--- src/rtl/shift_sched_if.sv ---
// Requester/serial-side bundle for shift_sched: two valid/ready word ports plus serial status.
// The master modport is the requester/observer side and the slave modport is the scheduler.
interface shift_sched_if #(
    parameter int WIDTH = 4
);
    logic             a_valid;
    logic [WIDTH-1:0] a_data;
    logic             a_ready;
    logic             b_valid;
    logic [WIDTH-1:0] b_data;
    logic             b_ready;
    logic             ser_out;
    logic             ser_en;
    logic             grant_id;
    logic             busy;
    logic             frame_done;

    modport master (
        output a_valid, a_data, b_valid, b_data,
        input  a_ready, b_ready, ser_out, ser_en, grant_id, busy, frame_done
    );

    modport slave (
        input  a_valid, a_data, b_valid, b_data,
        output a_ready, b_ready, ser_out, ser_en, grant_id, busy, frame_done
    );
endinterface

--- src/rtl/shift_sched.sv ---
// Round-robin two-requester word serializer, MSB first; optional even-parity bit with SHIFT_SCHED_PARITY_EN.
// Latency: first bit one cycle after the handshake edge; frame period WIDTH+2 cycles (WIDTH+3 with parity).
// Backpressure: readys are only raised in IDLE, for the arbitration winner; no acceptance during a frame.
module shift_sched #(
    parameter int WIDTH = 4
) (
    input  logic         clk,
    input  logic         reset,
    shift_sched_if.slave bus
);
    localparam int CW = $clog2(WIDTH + 1);

`ifdef SHIFT_SCHED_PARITY_EN
    typedef enum logic [1:0] {IDLE, SHIFT, PARITY, DONE} state_t;
    logic parity_q;
`else
    typedef enum logic [1:0] {IDLE, SHIFT, DONE} state_t;
`endif

    state_t           state, state_nxt;
    logic [WIDTH-1:0] sreg;
    logic [CW-1:0]    cnt;
    logic             last_grant;   // 0 = A, 1 = B
    logic             grant_q;
    logic             grant_a, grant_b, handshake;

    // Arbitration: a lone requester wins; a tie goes to whoever was not granted last.
    always_comb begin
        grant_a   = bus.a_valid && (!bus.b_valid || last_grant);
        grant_b   = bus.b_valid && (!bus.a_valid || !last_grant);
        handshake = (state == IDLE) && !reset && (grant_a || grant_b);
    end

    always_ff @(posedge clk or posedge reset) begin
        if (reset) begin
            state <= IDLE;
        end else begin
            state <= state_nxt;
        end
    end

    always_comb begin
        state_nxt      = state;
        bus.a_ready    = 1'b0;
        bus.b_ready    = 1'b0;
        bus.ser_out    = 1'b0;
        bus.ser_en     = 1'b0;
        bus.busy       = (state != IDLE);
        bus.frame_done = 1'b0;
        bus.grant_id   = grant_q;
        case (state)
            IDLE: begin
                bus.a_ready = !reset && grant_a;
                bus.b_ready = !reset && grant_b;
                if (grant_a || grant_b) begin
                    state_nxt = SHIFT;
                end
            end
            SHIFT: begin
                bus.ser_en  = 1'b1;
                bus.ser_out = sreg[WIDTH-1];
                if (cnt == CW'(WIDTH - 1)) begin
`ifdef SHIFT_SCHED_PARITY_EN
                    state_nxt = PARITY;
`else
                    state_nxt = DONE;
`endif
                end
            end
`ifdef SHIFT_SCHED_PARITY_EN
            PARITY: begin
                bus.ser_en  = 1'b1;
                bus.ser_out = parity_q;
                state_nxt   = DONE;
            end
`endif
            DONE: begin
                bus.frame_done = 1'b1;
                state_nxt      = IDLE;
            end
            default: begin
                state_nxt = IDLE;
            end
        endcase
    end

    // Datapath: data is captured only on the handshake edge, so later input changes are ignored.
    always_ff @(posedge clk or posedge reset) begin
        if (reset) begin
            sreg       <= '0;
            cnt        <= '0;
            last_grant <= 1'b1;
            grant_q    <= 1'b0;
`ifdef SHIFT_SCHED_PARITY_EN
            parity_q   <= 1'b0;
`endif
        end else if (handshake) begin
            sreg       <= grant_b ? bus.b_data : bus.a_data;
            cnt        <= '0;
            last_grant <= grant_b;
            grant_q    <= grant_b;
`ifdef SHIFT_SCHED_PARITY_EN
            parity_q   <= grant_b ? ^bus.b_data : ^bus.a_data;
`endif
        end else if (state == SHIFT) begin
            sreg <= {sreg[WIDTH-2:0], 1'b0};
            cnt  <= cnt + CW'(1);
        end
    end
endmodule

--- src/flat_wrapper.sv ---
// flat-port wrapper written by rule: the top's interface ports become plain ports
module shift_sched_flat 
#(
    parameter int WIDTH = 4
)
  (clk, reset, bus_a_valid, bus_a_data, bus_b_valid, bus_b_data, bus_a_ready, bus_b_ready, bus_ser_out, bus_ser_en, bus_grant_id, bus_busy, bus_frame_done);
  shift_sched_if #(.WIDTH(WIDTH)) bus_i ();
  input  logic clk;
  input  logic reset;
  input wire logic [$bits(bus_i.a_valid)-1:0] bus_a_valid;
  input wire logic [$bits(bus_i.a_data)-1:0] bus_a_data;
  input wire logic [$bits(bus_i.b_valid)-1:0] bus_b_valid;
  input wire logic [$bits(bus_i.b_data)-1:0] bus_b_data;
  output wire logic [$bits(bus_i.a_ready)-1:0] bus_a_ready;
  output wire logic [$bits(bus_i.b_ready)-1:0] bus_b_ready;
  output wire logic [$bits(bus_i.ser_out)-1:0] bus_ser_out;
  output wire logic [$bits(bus_i.ser_en)-1:0] bus_ser_en;
  output wire logic [$bits(bus_i.grant_id)-1:0] bus_grant_id;
  output wire logic [$bits(bus_i.busy)-1:0] bus_busy;
  output wire logic [$bits(bus_i.frame_done)-1:0] bus_frame_done;
  assign bus_i.a_valid = bus_a_valid;
  assign bus_i.a_data = bus_a_data;
  assign bus_i.b_valid = bus_b_valid;
  assign bus_i.b_data = bus_b_data;
  assign bus_a_ready = bus_i.a_ready;
  assign bus_b_ready = bus_i.b_ready;
  assign bus_ser_out = bus_i.ser_out;
  assign bus_ser_en = bus_i.ser_en;
  assign bus_grant_id = bus_i.grant_id;
  assign bus_busy = bus_i.busy;
  assign bus_frame_done = bus_i.frame_done;
  shift_sched #(.WIDTH(WIDTH)) u_core (.clk(clk), .reset(reset), .bus(bus_i));
endmodule
--- config.mk ---
export PLATFORM = ihp-sg13g2
export DESIGN_NAME = shift_sched_flat
export DESIGN_NICKNAME = d
export VERILOG_FILES = /design/src/rtl/shift_sched_if.sv /design/src/rtl/shift_sched.sv /design/src/flat_wrapper.sv
export SDC_FILE = /design/constraint.sdc
export NUM_CORES = 1
export LEC_CHECK = 0
export BUFFER_PORTS_ARGS = -buffer_cell sg13g2_buf_4
export CAP_MARGIN = 25
export CORE_AREA = 30 30 93 96
export CTS_CLUSTER_SIZE = 8
export DETAILED_ROUTE_END_ITERATION = 12
export DIE_AREA = 0 0 123 126
export SLEW_MARGIN = 10
export SYNTH_ARGS = -nofsm -noshare
export SYNTH_HDL_FRONTEND = slang
export SYNTH_SLANG_ARGS = --single-unit
--- constraint.sdc ---
create_clock -name clk -period 1.1 [get_ports clk]
set_input_delay 0.11 -clock clk [delete_from_list [all_inputs] [get_ports clk]]
set_output_delay 0.11 -clock clk [all_outputs]
set_load 0.02 [all_outputs]
--- ihp-sg13g2_excerpts/config.mk ---
# Some lines of ihp-sg13g2/config.mk
# A value set with ?= is a default, which the design's own settings replace.
export DONT_USE_CELLS += \
sg13g2_lgcp_1 \
sg13g2_sighold \
sg13g2_slgcp_1 \
sg13g2_dfrbp_2
export IO_PLACER_V ?= Metal2
export IO_PLACER_H ?= Metal3
export CORE_MARGIN ?= 17.5
export PLACE_DENSITY ?= 0.65
export MIN_ROUTING_LAYER    ?= Metal2
export MAX_ROUTING_LAYER    ?= Metal5
--- ihp-sg13g2_excerpts/tech.lef ---
# Some lines of ihp-sg13g2/lef/sg13g2_tech.lef
LAYER Metal2
  TYPE ROUTING ;
  DIRECTION VERTICAL ;
  PITCH 0.48 ;
  WIDTH 0.20 ;
END Metal2
LAYER Metal3
  TYPE ROUTING ;
  DIRECTION HORIZONTAL ;
  PITCH 0.42 ;
  WIDTH 0.20 ;
END Metal3
LAYER Metal4
  TYPE ROUTING ;
  DIRECTION VERTICAL ;
  PITCH 0.48 ;
  WIDTH 0.20 ;
END Metal4
LAYER Metal5
  TYPE ROUTING ;
  DIRECTION HORIZONTAL ;
  PITCH 0.42 ;
  WIDTH 0.20 ;
END Metal5
# Some lines of ihp-sg13g2/lef/sg13g2_stdcell.lef
SITE CoreSite
  CLASS CORE ;
  SIZE 0.48 BY 3.78 ;
END CoreSite
--- ihp-sg13g2_excerpts/setRC.tcl ---
# Some lines of ihp-sg13g2/setRC.tcl
# kohm/um and pF/um, for estimates until the routed wires are extracted.
set_layer_rc -layer Metal2 -resistance 2.53519E-03 -capacitance 1.69121E-04
set_layer_rc -layer Metal3 -resistance 1.54329E-03 -capacitance 1.82832E-04
set_layer_rc -layer Metal4 -resistance 6.31424E-04 -capacitance 1.66454E-04
set_layer_rc -layer Metal5 -resistance 6.84051E-04 -capacitance 8.57431E-05
set_wire_rc -signal -resistance 2.07259E-03 -capacitance 1.73072E-04
set_wire_rc -clock -resistance 2.48603E-03 -capacitance 1.44812E-04
--- ihp-sg13g2_excerpts/cells.lib ---
/* Excerpt of the cell library that the flow read, with its values unchanged. Cells: for some kinds
   of gate, the type with the most total area after synthesis of the first run. Some cells of the
   worst setup path after layout of the first run are included. Some of that path's arcs have their
   delay table, in full. Other cells, attributes and tables are omitted. */
/* ihp-sg13g2/lib/sg13g2_stdcell_typ_1p20V_25C.lib */
library (sg13g2_stdcell_typ_1p20V_25C) {
  delay_model : table_lookup;
  capacitive_load_unit (1,pf);
  leakage_power_unit : "1pW";
  time_unit : "1ns";
  voltage_unit : "1V";
  input_threshold_pct_fall : 50;
  input_threshold_pct_rise : 50;
  nom_temperature : 25;
  nom_voltage : 1.2;
  output_threshold_pct_fall : 50;
  output_threshold_pct_rise : 50;
  slew_lower_threshold_pct_fall : 20;
  slew_lower_threshold_pct_rise : 20;
  slew_upper_threshold_pct_fall : 80;
  slew_upper_threshold_pct_rise : 80;
  operating_conditions (sg13g2_stdcell_typ_1p20V_25C) {
    process : 1;
    temperature : 25;
    voltage : 1.2;
  }
  lu_table_template (TIMING_DELAY_7x7ds1) {
    variable_1 : input_net_transition;
    variable_2 : total_output_net_capacitance;
  }
  cell (sg13g2_dfrbpq_1) {
    area : 48.9888;
    cell_leakage_power : 510.516;
    pin (Q) {
      direction : "output";
      function : "IQ";
      max_capacitance : 0.3;
    }
    pin (CLK) {
      direction : "input";
      capacitance : 0.00276968;
    }
    pin (D) {
      direction : "input";
      capacitance : 0.00141962;
    }
    pin (RESET_B) {
      direction : "input";
      capacitance : 0.00508666;
    }
    ff (IQ,IQN) {
      clear : "RESET_B'";
      clocked_on : "CLK";
      next_state : "D";
    }
  }
  cell (sg13g2_dfrbpq_2) {
    area : 50.8032;
    pin (Q) {
      direction : "output";
      function : "IQ";
      max_capacitance : 0.6;
      timing () {
        related_pin : "CLK";
        timing_sense : non_unate;
        timing_type : rising_edge;
        cell_fall (TIMING_DELAY_7x7ds1) {
          index_1 ("0.0186, 0.0966, 0.174, 0.3294, 0.6408, 1.263, 2.5074");
          index_2 ("0.001, 0.0468, 0.078, 0.1296, 0.216, 0.36, 0.6");
          values ( \
            "0.166796, 0.229169, 0.264228, 0.321604, 0.417295, 0.576601, 0.841756", \
            "0.204373, 0.266674, 0.301771, 0.359087, 0.454836, 0.614001, 0.879566", \
            "0.229688, 0.291984, 0.327085, 0.384473, 0.480137, 0.639458, 0.904642", \
            "0.266348, 0.328652, 0.363775, 0.42114, 0.516847, 0.676008, 0.941281", \
            "0.317347, 0.379652, 0.414753, 0.472102, 0.567793, 0.727, 0.992259", \
            "0.386113, 0.448498, 0.483598, 0.540978, 0.636648, 0.795895, 1.06114", \
            "0.47277, 0.535037, 0.570129, 0.627507, 0.723248, 0.882508, 1.14765" \
          );
        }
      }
    }
    pin (CLK) {
      direction : "input";
      capacitance : 0.00277906;
    }
    pin (D) {
      direction : "input";
      capacitance : 0.00142328;
    }
    pin (RESET_B) {
      direction : "input";
      capacitance : 0.00513072;
    }
    ff (IQ,IQN) {
      clear : "RESET_B'";
      clocked_on : "CLK";
      next_state : "D";
    }
  }
  cell (sg13g2_mux2_1) {
    area : 18.144;
    cell_leakage_power : 246.339;
    pin (X) {
      direction : "output";
      function : "(!S*A0)+(S*A1)";
      max_capacitance : 0.3;
    }
    pin (A0) {
      direction : "input";
      capacitance : 0.00278055;
    }
    pin (A1) {
      direction : "input";
      capacitance : 0.00288461;
    }
    pin (S) {
      direction : "input";
      capacitance : 0.00505031;
    }
  }
  cell (sg13g2_o21ai_1) {
    area : 9.072;
    cell_leakage_power : 126.64;
    pin (Y) {
      direction : "output";
      function : "!((A1+A2)*B1)";
      max_capacitance : 0.3;
    }
    pin (A1) {
      direction : "input";
      capacitance : 0.00337155;
    }
    pin (A2) {
      direction : "input";
      capacitance : 0.0033406;
    }
    pin (B1) {
      direction : "input";
      capacitance : 0.00320963;
    }
  }
  cell (sg13g2_or3_2) {
    area : 14.5152;
    pin (X) {
      direction : "output";
      function : "(A+B+C)";
      max_capacitance : 0.6;
      timing () {
        related_pin : "C";
        timing_sense : positive_unate;
        timing_type : combinational;
        cell_fall (TIMING_DELAY_7x7ds1) {
          index_1 ("0.0186, 0.0966, 0.174, 0.3294, 0.6408, 1.263, 2.5074");
          index_2 ("0.001, 0.0468, 0.078, 0.1296, 0.216, 0.36, 0.6");
          values ( \
            "0.14715, 0.238257, 0.279294, 0.340483, 0.438591, 0.598889, 0.86539", \
            "0.176926, 0.267841, 0.309214, 0.370601, 0.46869, 0.629068, 0.895195", \
            "0.204113, 0.29589, 0.336976, 0.398735, 0.496968, 0.657509, 0.925375", \
            "0.248011, 0.342316, 0.383738, 0.445965, 0.544819, 0.705832, 0.972236", \
            "0.312144, 0.412089, 0.45431, 0.516736, 0.615186, 0.776284, 1.04263", \
            "0.394661, 0.50913, 0.552469, 0.617019, 0.712587, 0.872706, 1.13856", \
            "0.506949, 0.639821, 0.688314, 0.752884, 0.856087, 1.0158, 1.28081" \
          );
        }
      }
    }
    pin (A) {
      direction : "input";
      capacitance : 0.00258569;
    }
    pin (B) {
      direction : "input";
      capacitance : 0.00252154;
    }
    pin (C) {
      direction : "input";
      capacitance : 0.00239671;
    }
  }
}
==> Word level (Yosys, flattened, before mapping) <==
Index checks and enable logic that the tools add are counted.
Widths: inputs -> output; s select.
{ "totals": {"register_bits": 11, "out_inout_bits": 7, "wordCells": 41} }
{ "classes": {"addsub": 1, "n_eq_ne": 5, "muxes": 13, "reduce_logical": 17} }
{ "ops": {"columns": ["cell", "count"], "rows": [
  ["$mux 4", 3],
  ["$logic_and 1x1->1", 6],
  ["$mux 3", 2],
  ["$mux 1", 5],
  ["$logic_not 1->1", 4],
  ["$mux 2", 2],
  ["$pmux 2 s2", 1],
  ["$reduce_bool 2->1", 2],
  ["$add 3x1->3 const B", 1],
  ["$eq 3x2->1 const B", 1],
  ["$logic_or 1x1->1", 3],
  ["$eq 2x1->1 const B", 1],
  ["$eq 2x2->1 const B", 1],
  ["$logic_not 2->1", 1],
  ["$ne 2x1->1 const B", 1],
  ["$ne 2x2->1 const B", 1],
  ["$reduce_and 2->1", 1]
]} }

==> Logic depth before layout (Yosys ltp) <==
Gate-level depths: netlist of the first run.
{ "logic_depth": {"depth_word": 6, "depth_mapped": 5, "mapped_depth_nobuf": 5} }

==> Worst setup path before layout of the first run <==
OpenSTA, ideal clock, no wires.
{ "synth_path": {"path_kind": "register to register", "startpoint": "register u_core.state[0]", "endpoint": "register u_core.sreg[0]", "arrival_ns": 0.747, "required_time_ns": 0.972, "path_slack_ns": 0.226, "path_stages_with_launch": 5, "n_path_buf": 0, "synth_period_minus_slack_ns": 0.874, "path_cell_list": "dfrbpq_1 -> or3_2 -> nor3_2 -> nor2_1 -> o21ai_1"} }
{ "synth_between": {"elab_chain_cells": 4, "word_cells_on_any_way": 6, "cone_classes": "eq/ne (1); mux (1); reduce/logical (4)"} }
{ "synth_lines": {"columns": ["item", "line", "rtl"], "rows": [
  ["start: declaration", "shift_sched.sv:20", "state_t state, state_nxt;"],
  ["start signal: assignment", "shift_sched.sv:38", "state <= state_nxt;"],
  ["$logic_not 2->1", "shift_sched.sv:31", "handshake = (state == IDLE) && !reset && (grant_a || grant_b);"],
  ["$logic_and 1x1->1 (2 in series)", "shift_sched.sv:31", null],
  ["$mux 4 or $reduce_bool 2->1 (tied branches)", null, null],
  ["end signal: assignment", "shift_sched.sv:98", "sreg <= grant_b ? bus.b_data : bus.a_data;"],
  ["end signal: assignment", "shift_sched.sv:106", "sreg <= {sreg[WIDTH-2:0], 1'b0};"],
  ["end: declaration", "shift_sched.sv:21", "logic [WIDTH-1:0] sreg;"]
]} }
Parallel ways exist; a longest one is shown, timed or not.
A chain may end at the register's enable or synchronous reset.

==> Worst setup path after layout of the first run <==
{ "layout_path": {"startpoint": "register u_core.state[0]", "endpoint": "output bus_a_ready"} }
{ "layout_between": {"elab_chain_cells": 2} }
{ "layout_lines": {"columns": ["item", "line", "rtl"], "rows": [
  ["$logic_not 2->1", "shift_sched.sv:51", "case (state)"],
  ["$mux 1", "shift_sched.sv:51", null],
  ["end: declaration", "flat_wrapper.sv:14", "output wire logic [$bits(bus_i.a_ready)-1:0] bus_a_ready;"]
]} }
Every way passes these cells.

==> The excerpt's cells in the synthesized netlist of the first run <==
{ "synth_cells_by_type": {"columns": ["cell_type", "count", "area_um2"], "rows": [
  ["dfrbpq_1", 11, 538.9],
  ["mux2_1", 6, 108.9],
  ["o21ai_1", 8, 72.6],
  ["or3_2", 1, 14.5],
  ["other types (17)", 32, 328.4],
  ["total", 58, 1063.2]
]} }

==> Slew, load and delay along the final worst setup path of the first run <==
With extracted wires. A load is pins plus wire; the timer also models wire resistance, so a delay can differ from the table's value at that load.
{ "layout_launch": {"path_kind": "register to output", "launch_clock_arrival_ns": 0.1625} }
{ "layout_arcs": {"columns": ["cell_type", "arc", "edge_in_out", "input_wire_delay_ns", "input_slew_ns", "output_load_pF", "cell_delay_ns"], "rows": [
  ["dfrbpq_2", "CLK to Q", "rise to fall", 0.0000, 0.0604, 0.0274, 0.2228],
  ["or3_2", "C to X", "fall to fall", 0.0003, 0.0544, 0.0211, 0.2006],
  ["or2_2", "B to X", "fall to fall", 0.0003, 0.0676, 0.0124, 0.1553],
  ["a21oi_1", "B1 to Y", "fall to rise", 0.0001, 0.0458, 0.0046, 0.0756],
  ["buf_4", "A to X", "rise to rise", 0.0000, 0.0671, 0.0252, 0.1165]
]} }
{ "layout_capture": {"arrival_ns": 0.9344, "required_time_ns": 0.9900, "path_slack_ns": 0.0556} }

==> impl_results.md, run 1 <==
* Synth cell count leaders: 11 x dfrbpq_1, 8 x o21ai_1, 6 x mux2_1
* CTS buffer count at 3
* Critical-path maximum fanout at 7
* Max VDD drop at around 4.5 mV
* Clock sinks at 11
* Clock buffer depth at 2
* Tap Cells at 0
* First-pass GRT wire length at approximately 3500 um
* Max-slew headroom at around nine tenths
* # IOs at 19
* Rows at 17
* Mapped cell area at between 1000 and 1500 sq um
* Final Max Tran Viols at 0
* Layout Cell Area excl Fill at about 1400 sq um
* Post-Route Skew at 0.00250 ns
* Area of the die at 15500 sq um
* Final hold viol count at 0
* Warnings from Yosys at 1
* Core area at around 4000 sq um
* Worst Hold Launch: bus_a_data[0]
* FF+latch count, synth at 11
* Cell Int Power at about 1.2 mW
* Total Wirelength at approximately 2200 um
* Max-fanout violation count at 0
* Leak Pwr at ~170 nW
* Antenna fix cells at 0
* Post-Synthesis Mean Instance Area at 18.3 sq um
* Syn nets at 70
* Clock transition at path regs at 0.06 ns
* Gr ovfl total at 0
* CTS hold repair buffers at 0
* Worst EP required at between 0.9 and 1 ns
* Average wire per standard cell at about 27 um
* Layout Cells excl Fill at between 80 and 90
* Period Utilization, post-route at between 90% and 100%
* Vias at about 470
* Detailed Route Iter0 Violations at 17
* Share of the synthesized area in the top cell type at between 50% and 60%
* Max Clock Freq at 957 MHz
* Root Buffer: buf_2
* Mean number of vias per cell at around 5.6
* Post-synth top flop: dfrbpq_1
* Syn Inst Count at 58
* Placed cells at 77
* Pwr Density at about 1200 nW/um^2
* Final ANT Viol Nets at 0
* WS Path Type: reg -> out
* DRT Pass-1 Iters at 4
* RR Endpoint: u_core.sreg[1]$_DFFE_PP0P_
* Total global-route track usage at between 2 and 2.5%
* Reg2Reg Depth at 3
* Setup TNS Final at 0 ns
* Nets@finish at 97
* Unrepaired setup endpoints after global routing: false
* Vias in the first global route at 520
* HPWL Detailed at 1820 um
* Die width at about 120 um
* Hold Crit Depth at 3
* Placed Area at roughly 1300 sq um
* Clock power share at under 10%
* Tmin final at ~1.0 ns
* Register share of total power at a little over half
* Register-to-register setup slack at roughly 0.15 ns
* Switch share at around a quarter
* Status: completed
* Starting Density at a little over a quarter
* Hold path endpoint: u_core.sreg[0]$_DFFE_PP0P_
* Final worst setup slack at about 0.056 ns
* Area delta synth->final at 30.7%
* Arr. time, crit path at 0.93 ns
* TritonCTS clock tree: built
* Endpoints failing setup at 0
* Worst Hold Class: in -> reg
* Worst-Margin Slew at 0.264 ns
* Netlist cell types at 21
* H-tree levels at 1
* Sequential area share after synthesis at roughly half
* Worst Setup End Kind: output pin
* GP Congestion at just over 0.5
* # port buffers at 18
* Most frequent cell after synthesis: dfrbpq_1
* Clock latency on the worst-skew pair at around 0.16 ns
* NetSw at around 430 uW
* Setup WS pre-CTS at between 0.15 and 0.2 ns
* Max Cap Viol at 0
* Largest area contributor in the netlist: dfrbpq_1
* Remaining DRCs at 0
* Initial antenna violation count at 0
* Die H at 126 um
* Worst r2r src: u_core.last_grant$_DFFE_PP1P_
* Combinational Power Share at ~38%
* Synth area leaders: dfrbpq_1 51%, mux2_1 10%, o21ai_1 6.8%
* Ratio of cells with drive above 1 in the final layout at 38.1%
* Crit path launch type: register
* Largest net degree at the start of global routing at 9
==> metrics by stage <==
stage,utilization (%),hold slack (ns),total power [mW]
6_report,34.7,0.154,1.62
5_1_grt,34.7,0.156,1.72
4_1_cts,34.1,0.143,1.63
3_5_place_dp,33.2,0.283,1.48
3_3_place_gp,33.2,0.287,1.46
2_1_floorplan,-,0.257,1.26
==> cell usage in the layout, fill, tap and decap left out, types with 4 or more instances in the layout <==
| cell | n |
|---|---|
| dfrbpq_1 | 9 |
| nor2_1 | 5 |
| o21ai_1 | 8 |
| buf_4 | 18 |
| mux2_1 | 6 |
| inv_1 | 5 |
| buf_1 | 4 |
==> cell families (layout without fill, tap and decap cells) <==
kind of cell,Yosys count,in the layout,share of synthesized area [%]
compound gates,12,12,10.6
xor+xnor,2,2,2.73
buf+inv,4,30,2.05
flops,11,11,50.7
mux,9,9,15.9
simple gates,20,20,18.1
==> power by group through the flow <==
stage	logic (mW)	clock network (mW)	registers [mW]
floorplan	0.396	0	0.864
global placement	0.595	0	0.868
detailed placement	0.602	0	0.877
CTS	0.610	0.148	0.869
global route	0.678	0.164	0.882
finish	0.616	0.139	0.869
==> registers in the layout (all words and copies together) (netlist names) <==
name	flops
u_core.last_grant	1
u_core.sreg	4
u_core.bus.grant_id	1
u_core.state	2
u_core.cnt	3
==> cell type report <==
cell class,instances,area [sq um]
multi-input cells,43,503
flip-flops and latches,11,543
clock inverters,1,5.44
inverters,4,21.8
fillers,279,2620
repair buffers,22,290
clock buffers,3,27.2
==> critical path, stage by stage, from the launching register on <==
cell and delay (ns):
dfrbpq_2 0.22, or3_2 0.20, or2_2 0.16, a21oi_1 0.08, buf_4 0.12
==> routing by layer <==
metal / global-route usage, % / vias up / routed length (um)
Metal5: 0 / - / 0
Metal4: 0 / 0 / 24
Metal3: 3.67 / 4 / 1100
Metal1: - / 258 / -
Metal2: 5.08 / 205 / 1130
==> worst max path at each step <==
stage	start	to	slack, ns
final	u_core.state[0]$_DFFE_PP0P_	bus_a_ready	0.06
after detailed placement	bus_a_valid	u_core.sreg[1]$_DFFE_PP0P_	0.16
after CTS	u_core.state[1]$_DFFE_PP0P_	bus_a_ready	0.02
after floorplan	u_core.state[0]$_DFFE_PP0P_	u_core.sreg[0]$_DFFE_PP0P_	0.23
after global routing	u_core.state[1]$_DFFE_PP0P_	bus_a_ready	0.0002
after global placement	u_core.state[0]$_DFFE_PP0P_	u_core.sreg[3]$_DFFE_PP0P_	0.18
==> timing repair <==
item                       CTS  global route
cloned                       0             0
pin swaps                    0             1
setup buffers                0             3
setup endpoints to repair    1             2
gates resized for setup      1             1
Note: power is estimated with default switching activity, not from simulation.
==> inputs of run 2 (changes only) <==
- CORE_AREA: 30 30 93 96 -> 20 20 83 86
- DIE_AREA: 0 0 123 126 -> 0 0 103 106
==> impl_results.md, run 2 (synthesis gave the netlist of run 1 again) <==
* CP startpoint: u_core.state[0]$_DFFE_PP0P_ (unchanged)
* Placed Area at 1340 sq um (was 1330 sq um)
* Slowest cell on crit path: or3_2 (was dfrbpq_2)
* Metal2 Wirelength at 1030 um (was 1130 um)
* Hold Crit Depth at 3 (unchanged)
* Rows at 16 (was 17)
* Worst EP required at 0.99 ns (about the same)
* Max Clock Freq at 958 MHz (was 957 MHz)
* Mean number of vias per cell at 5.73 (was 5.56)
* Die width at 103 um (was 123 um)
* # IOs at 19 (unchanged)
* DRT Pass-1 Iters at 4 (unchanged)
* Tmin final at 1.04 ns (about the same)
* Remaining DRCs at 0 (unchanged)
* Post-Route Skew at 0.00850 ns (was 0.00250 ns)
* Tap Cells at 0 (unchanged)
* TritonCTS clock tree: built (unchanged)
* Pwr Density at 1160 nW/um^2 (was 1170 nW/um^2)
* Max reg flops at 4 (unchanged)
* Antenna fix cells at 0 (unchanged)
* Metal4 wire length at 15 um (was 24 um)
* GP Congestion at 0.533 (was 0.520)
* Final Max Tran Viols at 0 (unchanged)
* Metal3 wire len at 945 um (was 1100 um)
* Initial antenna violation count at 0 (unchanged)
* Final worst setup slack at 0.0565 ns (was 0.0556 ns)
* Nets@finish at 96 (was 97)
* Largest net degree at the start of global routing at 9 (unchanged)
* Max-slew headroom at 88.9% (was 89.5%)
* Register-to-register setup slack at 0.14 ns (was 0.15 ns)
* Clock sinks at 11 (unchanged)
* Status: completed (unchanged)
* Vias at 476 (was 467)
* Area delta synth->final at 30.0% (was 30.7%)
* RR Endpoint: u_core.sreg[3]$_DFFE_PP0P_ (was u_core.sreg[1]$_DFFE_PP0P_)
* Vias in the first global route at 524 (was 520)
* Total global-route track usage at 2.91% (was 2.15%)
* HPWL Detailed at 1640 um (was 1820 um)
* Period Utilization, post-route at 94.9% (about the same)
* Worst r2r src: u_core.last_grant$_DFFE_PP1P_ (unchanged)
* Average wire per standard cell at 24.0 um (was 26.7 um)
* # port buffers at 18 (unchanged)
* Setup TNS Final at 0 ns (unchanged)
* Root Buffer: buf_2 (unchanged)
* Starting Density at 28.2% (was 26.5%)
* Clock buffer depth at 2 (unchanged)
* Most frequent cells in the layout: 18 x buf_4, 9 x dfrbpq_1, 8 x o21ai_1 (unchanged)
* Final hold viol count at 0 (unchanged)
* Core area at 3770 sq um (was 4010 sq um)
* Die H at 106 um (was 126 um)
* Layout Cell Area excl Fill at 1380 sq um (was 1390 sq um)
* Total Wirelength at 1990 um (was 2250 um)
* Leak Pwr at 156 nW (was 169 nW)
* Worst Setup End Kind: output pin (unchanged)
* WS Path Type: reg -> out (unchanged)
* H-tree levels at 1 (unchanged)
* CP cell instances: or3_2 > or2_2 > a21oi_1 > buf_4 (unchanged)
* Most common cell after layout, fill and taps aside: buf_4 (unchanged)
* Worst setup endpoint: bus_a_ready (unchanged)
* Clock transition at path regs at 0.07 ns (was 0.06 ns)
* Reg2Reg Depth at 3 (unchanged)
* Unrepaired setup endpoints after global routing: false (unchanged)
* Setup WS pre-CTS at 0.142 ns (was 0.156 ns)
* Endpoints failing setup at 0 (unchanged)
* Worst-Margin Slew at 0.279 ns (was 0.264 ns)
* Crit path launch type: register (unchanged)
* Detailed Route Iter0 Violations at 22 (was 17)
* Clock latency on the worst-skew pair at 0.17 ns (was 0.16 ns)
* Final Power at 1.61 mW (was 1.62 mW)
* Arr. time, crit path at 0.93 ns (about the same)
* Top reg by flops: u_core.sreg (unchanged)
* CTS buffer count at 3 (unchanged)
* Max Cap Viol at 0 (unchanged)
* Critical-path maximum fanout at 4 (was 7)
* Gr ovfl total at 0 (unchanged)
* Worst Hold Class: in -> reg (unchanged)
* Max-fanout violation count at 0 (unchanged)
* Ratio of cells with drive above 1 in the final layout at 38.6% (was 38.1%)
* Final ANT Viol Nets at 0 (unchanged)
* First-pass GRT wire length at 3280 um (was 3480 um)
* Uppermost routed layer: Metal4 (unchanged)
* CTS hold repair buffers at 0 (unchanged)
* CP max stage delay at 0.22 ns (about the same)
* Max VDD drop at 7.65 mV (was 4.52 mV)
* Largest registers: u_core.sreg: 4 flops, u_core.cnt: 3 flops, u_core.state: 2 flops (unchanged)
* Area of the die at 10900 sq um (was 15500 sq um)
## run 2: cell type report
class,instances,area (sq um)
Inverter,4,21.8
Multi-Input combinational cell,43,503
Fill cell,252,2390
Timing Repair Buffer,21,283
Sequential cell,11,543
Clock buffer,3,27.2
Clock inverter,1,5.44
## run 2: what timing repair did
action | 4_1_cts | 5_1_grt
setup buffers | 0 | 1
endpoints found under the setup margin | 0 | 2
resized for setup | 0 | 2
## run 2: per-stage QoR
step | hold WS [ns] | utilization, % | cells
finish | 0.155 | 36.6 | 83
global route | 0.162 | 36.6 | 83
CTS | 0.148 | 36.3 | 82
detailed placement | 0.285 | 35.5 | 78
global placement | 0.287 | 35.5 | 78
floorplan | 0.257 | - | 58
## run 2: worst min path at each step
| stage | end | slack [ns] | from |
|---|---|---|---|
| final | u_core.sreg[0]$_DFFE_PP0P_ | 0.16 | bus_a_data[0] |
| after floorplan | u_core.sreg[0]$_DFFE_PP0P_ | 0.26 | bus_a_data[0] |
| after global placement | u_core.state[0]$_DFFE_PP0P_ | 0.29 | u_core.state[1]$_DFFE_PP0P_ |
| after global routing | u_core.sreg[0]$_DFFE_PP0P_ | 0.16 | bus_b_data[0] |
| after CTS | u_core.sreg[0]$_DFFE_PP0P_ | 0.15 | bus_a_data[0] |
| after detailed placement | u_core.state[1]$_DFFE_PP0P_ | 0.29 | u_core.cnt[2]$_DFFE_PP0P_ |
## run 2: power by group
group	internal (mW)	switching, mW
clock network	0.0572	0.0825
logic	0.342	0.259
registers	0.786	0.0776
total	1.19	0.419
## run 2: critical path: cells and delay by family (launching register included)
| kind | cells | cell delay (ns) |
|---|---|---|
| simple gates | 2 | 0.37 |
| flops | 1 | 0.21 |
| buf+inv | 1 | 0.12 |
| compound gates | 1 | 0.08 |
## run 2: metal layers
metal | vias up | GRT usage (%)
Metal5 | - | 0
Metal4 | 0 | 0
Metal3 | 4 | 4.44
Metal2 | 218 | 7.68
Metal1 | 254 | -
==> inputs of run 3 (changes only) <==
--- a/constraint.sdc
+++ b/constraint.sdc
@@ -3,2 +3,2 @@
 set_output_delay 0.11 -clock clk [all_outputs]
-set_load 0.02 [all_outputs]
+set_load 0.05 [all_outputs]
==> impl_results.md, run 3 (synthesis gave the netlist of run 1 again) <==
* Multi-input combinational cell area at 508 sq um (was 503 sq um)
* Period Utilization, post-route at 95.7% (was 94.9%)
* Final Max Tran Viols at 0 (unchanged)
* CP cell instances: or3_2 > or2_2 > a21oi_2 > buf_8 (was or3_2 > or2_2 > a21oi_1 > buf_4)
* Most common cell after layout, fill and taps aside: buf_4 (unchanged)
* DRT Pass-1 Iters at 2 (was 4)
* HPWL Detailed at 1560 um (was 1640 um)
* Total Wirelength at 1950 um (was 1990 um)
* Critical-path maximum fanout at 4 (unchanged)
* Top reg by flops: u_core.sreg (unchanged)
* Clock buffer depth at 2 (unchanged)
* Register area at 543 sq um (unchanged)
* Leak Pwr at 156 nW (about the same)
* Register-to-register setup slack at 0.15 ns (was 0.14 ns)
* # port buffers at 18 (unchanged)
* Max-slew headroom at 89.6% (was 88.9%)
* Total global-route track usage at 2.99% (was 2.91%)
* Crit path launch type: register (unchanged)
* Vias at 479 (was 476)
* Die width at 103 um (unchanged)
* Metal3 wire len at 967 um (was 945 um)
* Largest registers: u_core.sreg: 4 flops, u_core.cnt: 3 flops, u_core.state: 2 flops (unchanged)
* Ratio of cells with drive above 1 in the final layout at 41.5% (was 38.6%)
* Worst Setup End Kind: output pin (unchanged)
* Postcts setup bufs at 0 (unchanged)
* Final Power at 1.71 mW (was 1.61 mW)
* Average wire per standard cell at 23.8 um (was 24.0 um)
* Starting Density at 28.2% (unchanged)
* H-tree levels at 1 (unchanged)
* Levels on crit path at 4 (unchanged)
* Metal2 Wirelength at 965 um (was 1030 um)
* Metal4 wire length at 16 um (was 15 um)
* CP max stage delay at 0.22 ns (about the same)
* Clock transition at path regs at 0.06 ns (was 0.07 ns)
* Setup WS pre-CTS at 0.153 ns (was 0.142 ns)
* # fillers at 252 (unchanged)
* GP Congestion at 0.533 (about the same)
* # IOs at 19 (unchanged)
* Vias in the first global route at 557 (was 524)
* Post-Route Skew at 0.00231 ns (was 0.00850 ns)
* Max-fanout violation count at 0 (unchanged)
* Core area at 3770 sq um (unchanged)
* Area of the die at 10900 sq um (unchanged)
* Die H at 106 um (unchanged)
* Largest net degree at the start of global routing at 9 (unchanged)
* Max reg flops at 4 (unchanged)
* Nets@finish at 95 (was 96)
* Gr ovfl total at 0 (unchanged)
* Detailed Route Iter0 Violations at 33 (was 22)
* Area delta synth->final at 30.9% (was 30.0%)
* Final ANT Viol Nets at 0 (unchanged)
* Max Clock Freq at 950 MHz (was 958 MHz)
* CTS buffer count at 3 (unchanged)
* WS Path Type: reg -> out (unchanged)
* CP startpoint: u_core.state[0]$_DFFE_PP0P_ (unchanged)
* Worst Path Buf+Inv at 1 (unchanged)
* Tmin final at 1.05 ns (was 1.04 ns)
* Worst setup endpoint: bus_a_ready (unchanged)
* Final hold viol count at 0 (unchanged)
* Most frequent cells in the layout: 17 x buf_4, 9 x dfrbpq_1, 8 x o21ai_1 (was 18 x buf_4, 9 x dfrbpq_1, 8 x o21ai_1)
* Root Buffer: buf_2 (unchanged)
* Worst EP required at 0.99 ns (about the same)
* TritonCTS clock tree: built (unchanged)
* Reg2Reg Depth at 3 (unchanged)
* Max VDD drop at 8.28 mV (was 7.65 mV)
* Clock sinks at 11 (unchanged)
* Antenna fix cells at 0 (unchanged)
* Status: completed (unchanged)
* Worst-Margin Slew at 0.261 ns (was 0.279 ns)
* Endpoints failing setup at 0 (unchanged)
* Arr. time, crit path at 0.94 ns (was 0.93 ns)
* Mean number of vias per cell at 5.84 (was 5.73)
* Pwr Density at 1230 nW/um^2 (was 1160 nW/um^2)
* Rows at 16 (unchanged)
* First-pass GRT wire length at 3360 um (was 3280 um)
* Worst Hold Class: in -> reg (unchanged)
* Remaining DRCs at 0 (unchanged)
* Initial antenna violation count at 0 (unchanged)
* RR Endpoint: u_core.sreg[3]$_DFFE_PP0P_ (unchanged)
* Max Cap Viol at 0 (unchanged)
* Clock latency on the worst-skew pair at 0.16 ns (was 0.17 ns)
* Slowest cell on crit path: or3_2 (unchanged)
* Worst r2r src: u_core.last_grant$_DFFE_PP1P_ (unchanged)
* Final worst setup slack at 0.0469 ns (was 0.0565 ns)
* Tap Cells at 0 (unchanged)
* CP top delay family: simple AND/OR/NAND/NOR gates (unchanged)
[run 3: per-layer routing]
metal   GRT usage, %  vias up  part of all wire [%]
Metal1             -      253                     -
Metal3          5.00        4                    50
Metal4             0        0                  0.82
Metal2          7.26      222                    50
Metal5             0        -                     0
[run 3: power by group]
part,switching [mW],internal [mW]
Combinational,0.360,0.349
Clock,0.0797,0.0571
Sequential,0.0803,0.787
[run 3: worst min path at each step]
| stage | startpoint | end | slack (ns) | depth (start not counted) |
|---|---|---|---|---|
| 5_1_grt | bus_a_data[0] | u_core.sreg[0]$_DFFE_PP0P_ | 0.16 | 3 |
| 3_3_place_gp | u_core.state[1]$_DFFE_PP0P_ | u_core.state[0]$_DFFE_PP0P_ | 0.29 | 1 |
| 2_1_floorplan | bus_a_data[0] | u_core.sreg[0]$_DFFE_PP0P_ | 0.26 | 2 |
| 4_1_cts | bus_a_data[0] | u_core.sreg[0]$_DFFE_PP0P_ | 0.14 | 3 |
| 6_report | bus_a_data[0] | u_core.sreg[0]$_DFFE_PP0P_ | 0.15 | 3 |
| 3_5_place_dp | u_core.cnt[2]$_DFFE_PP0P_ | u_core.state[1]$_DFFE_PP0P_ | 0.29 | 1 |
[run 3: tightest hold or removal path: cells and delay by family]
kind / cells / cell delay [ns]
buffers and inverters: 1 / 0.06
AOI/OAI and AO/OA: 1 / 0.06
and+or+nand+nor: 1 / 0.06
[run 3: repair_timing]
item	CTS	global route
setup endpoints to repair	1	2
pin swaps	0	1
resized for setup	1	4
hold buffers	0	0
[run 3: cell type report]
class                      count  area share (%)
clock inverter                 1           0.391
clock buffer                   3            1.96
multi-input combinational     43            36.5
inverter                       4            1.69
sequential                    11            39.0
timing repair buffer          20            20.5
[run 3: metrics by stage]
step                      std cells  TNS (ns)  hold slack [ns]  cell area [sq um]  utilization, %
final                            82         0            0.153               1390            36.9
after global routing             82  -0.00700            0.161               1390            36.9
after global placement           78         0            0.286               1340            35.5
after CTS                        82         0            0.144               1370            36.4
after detailed placement         78         0            0.286               1340            35.5
after floorplan                  58         0            0.257               1060               -
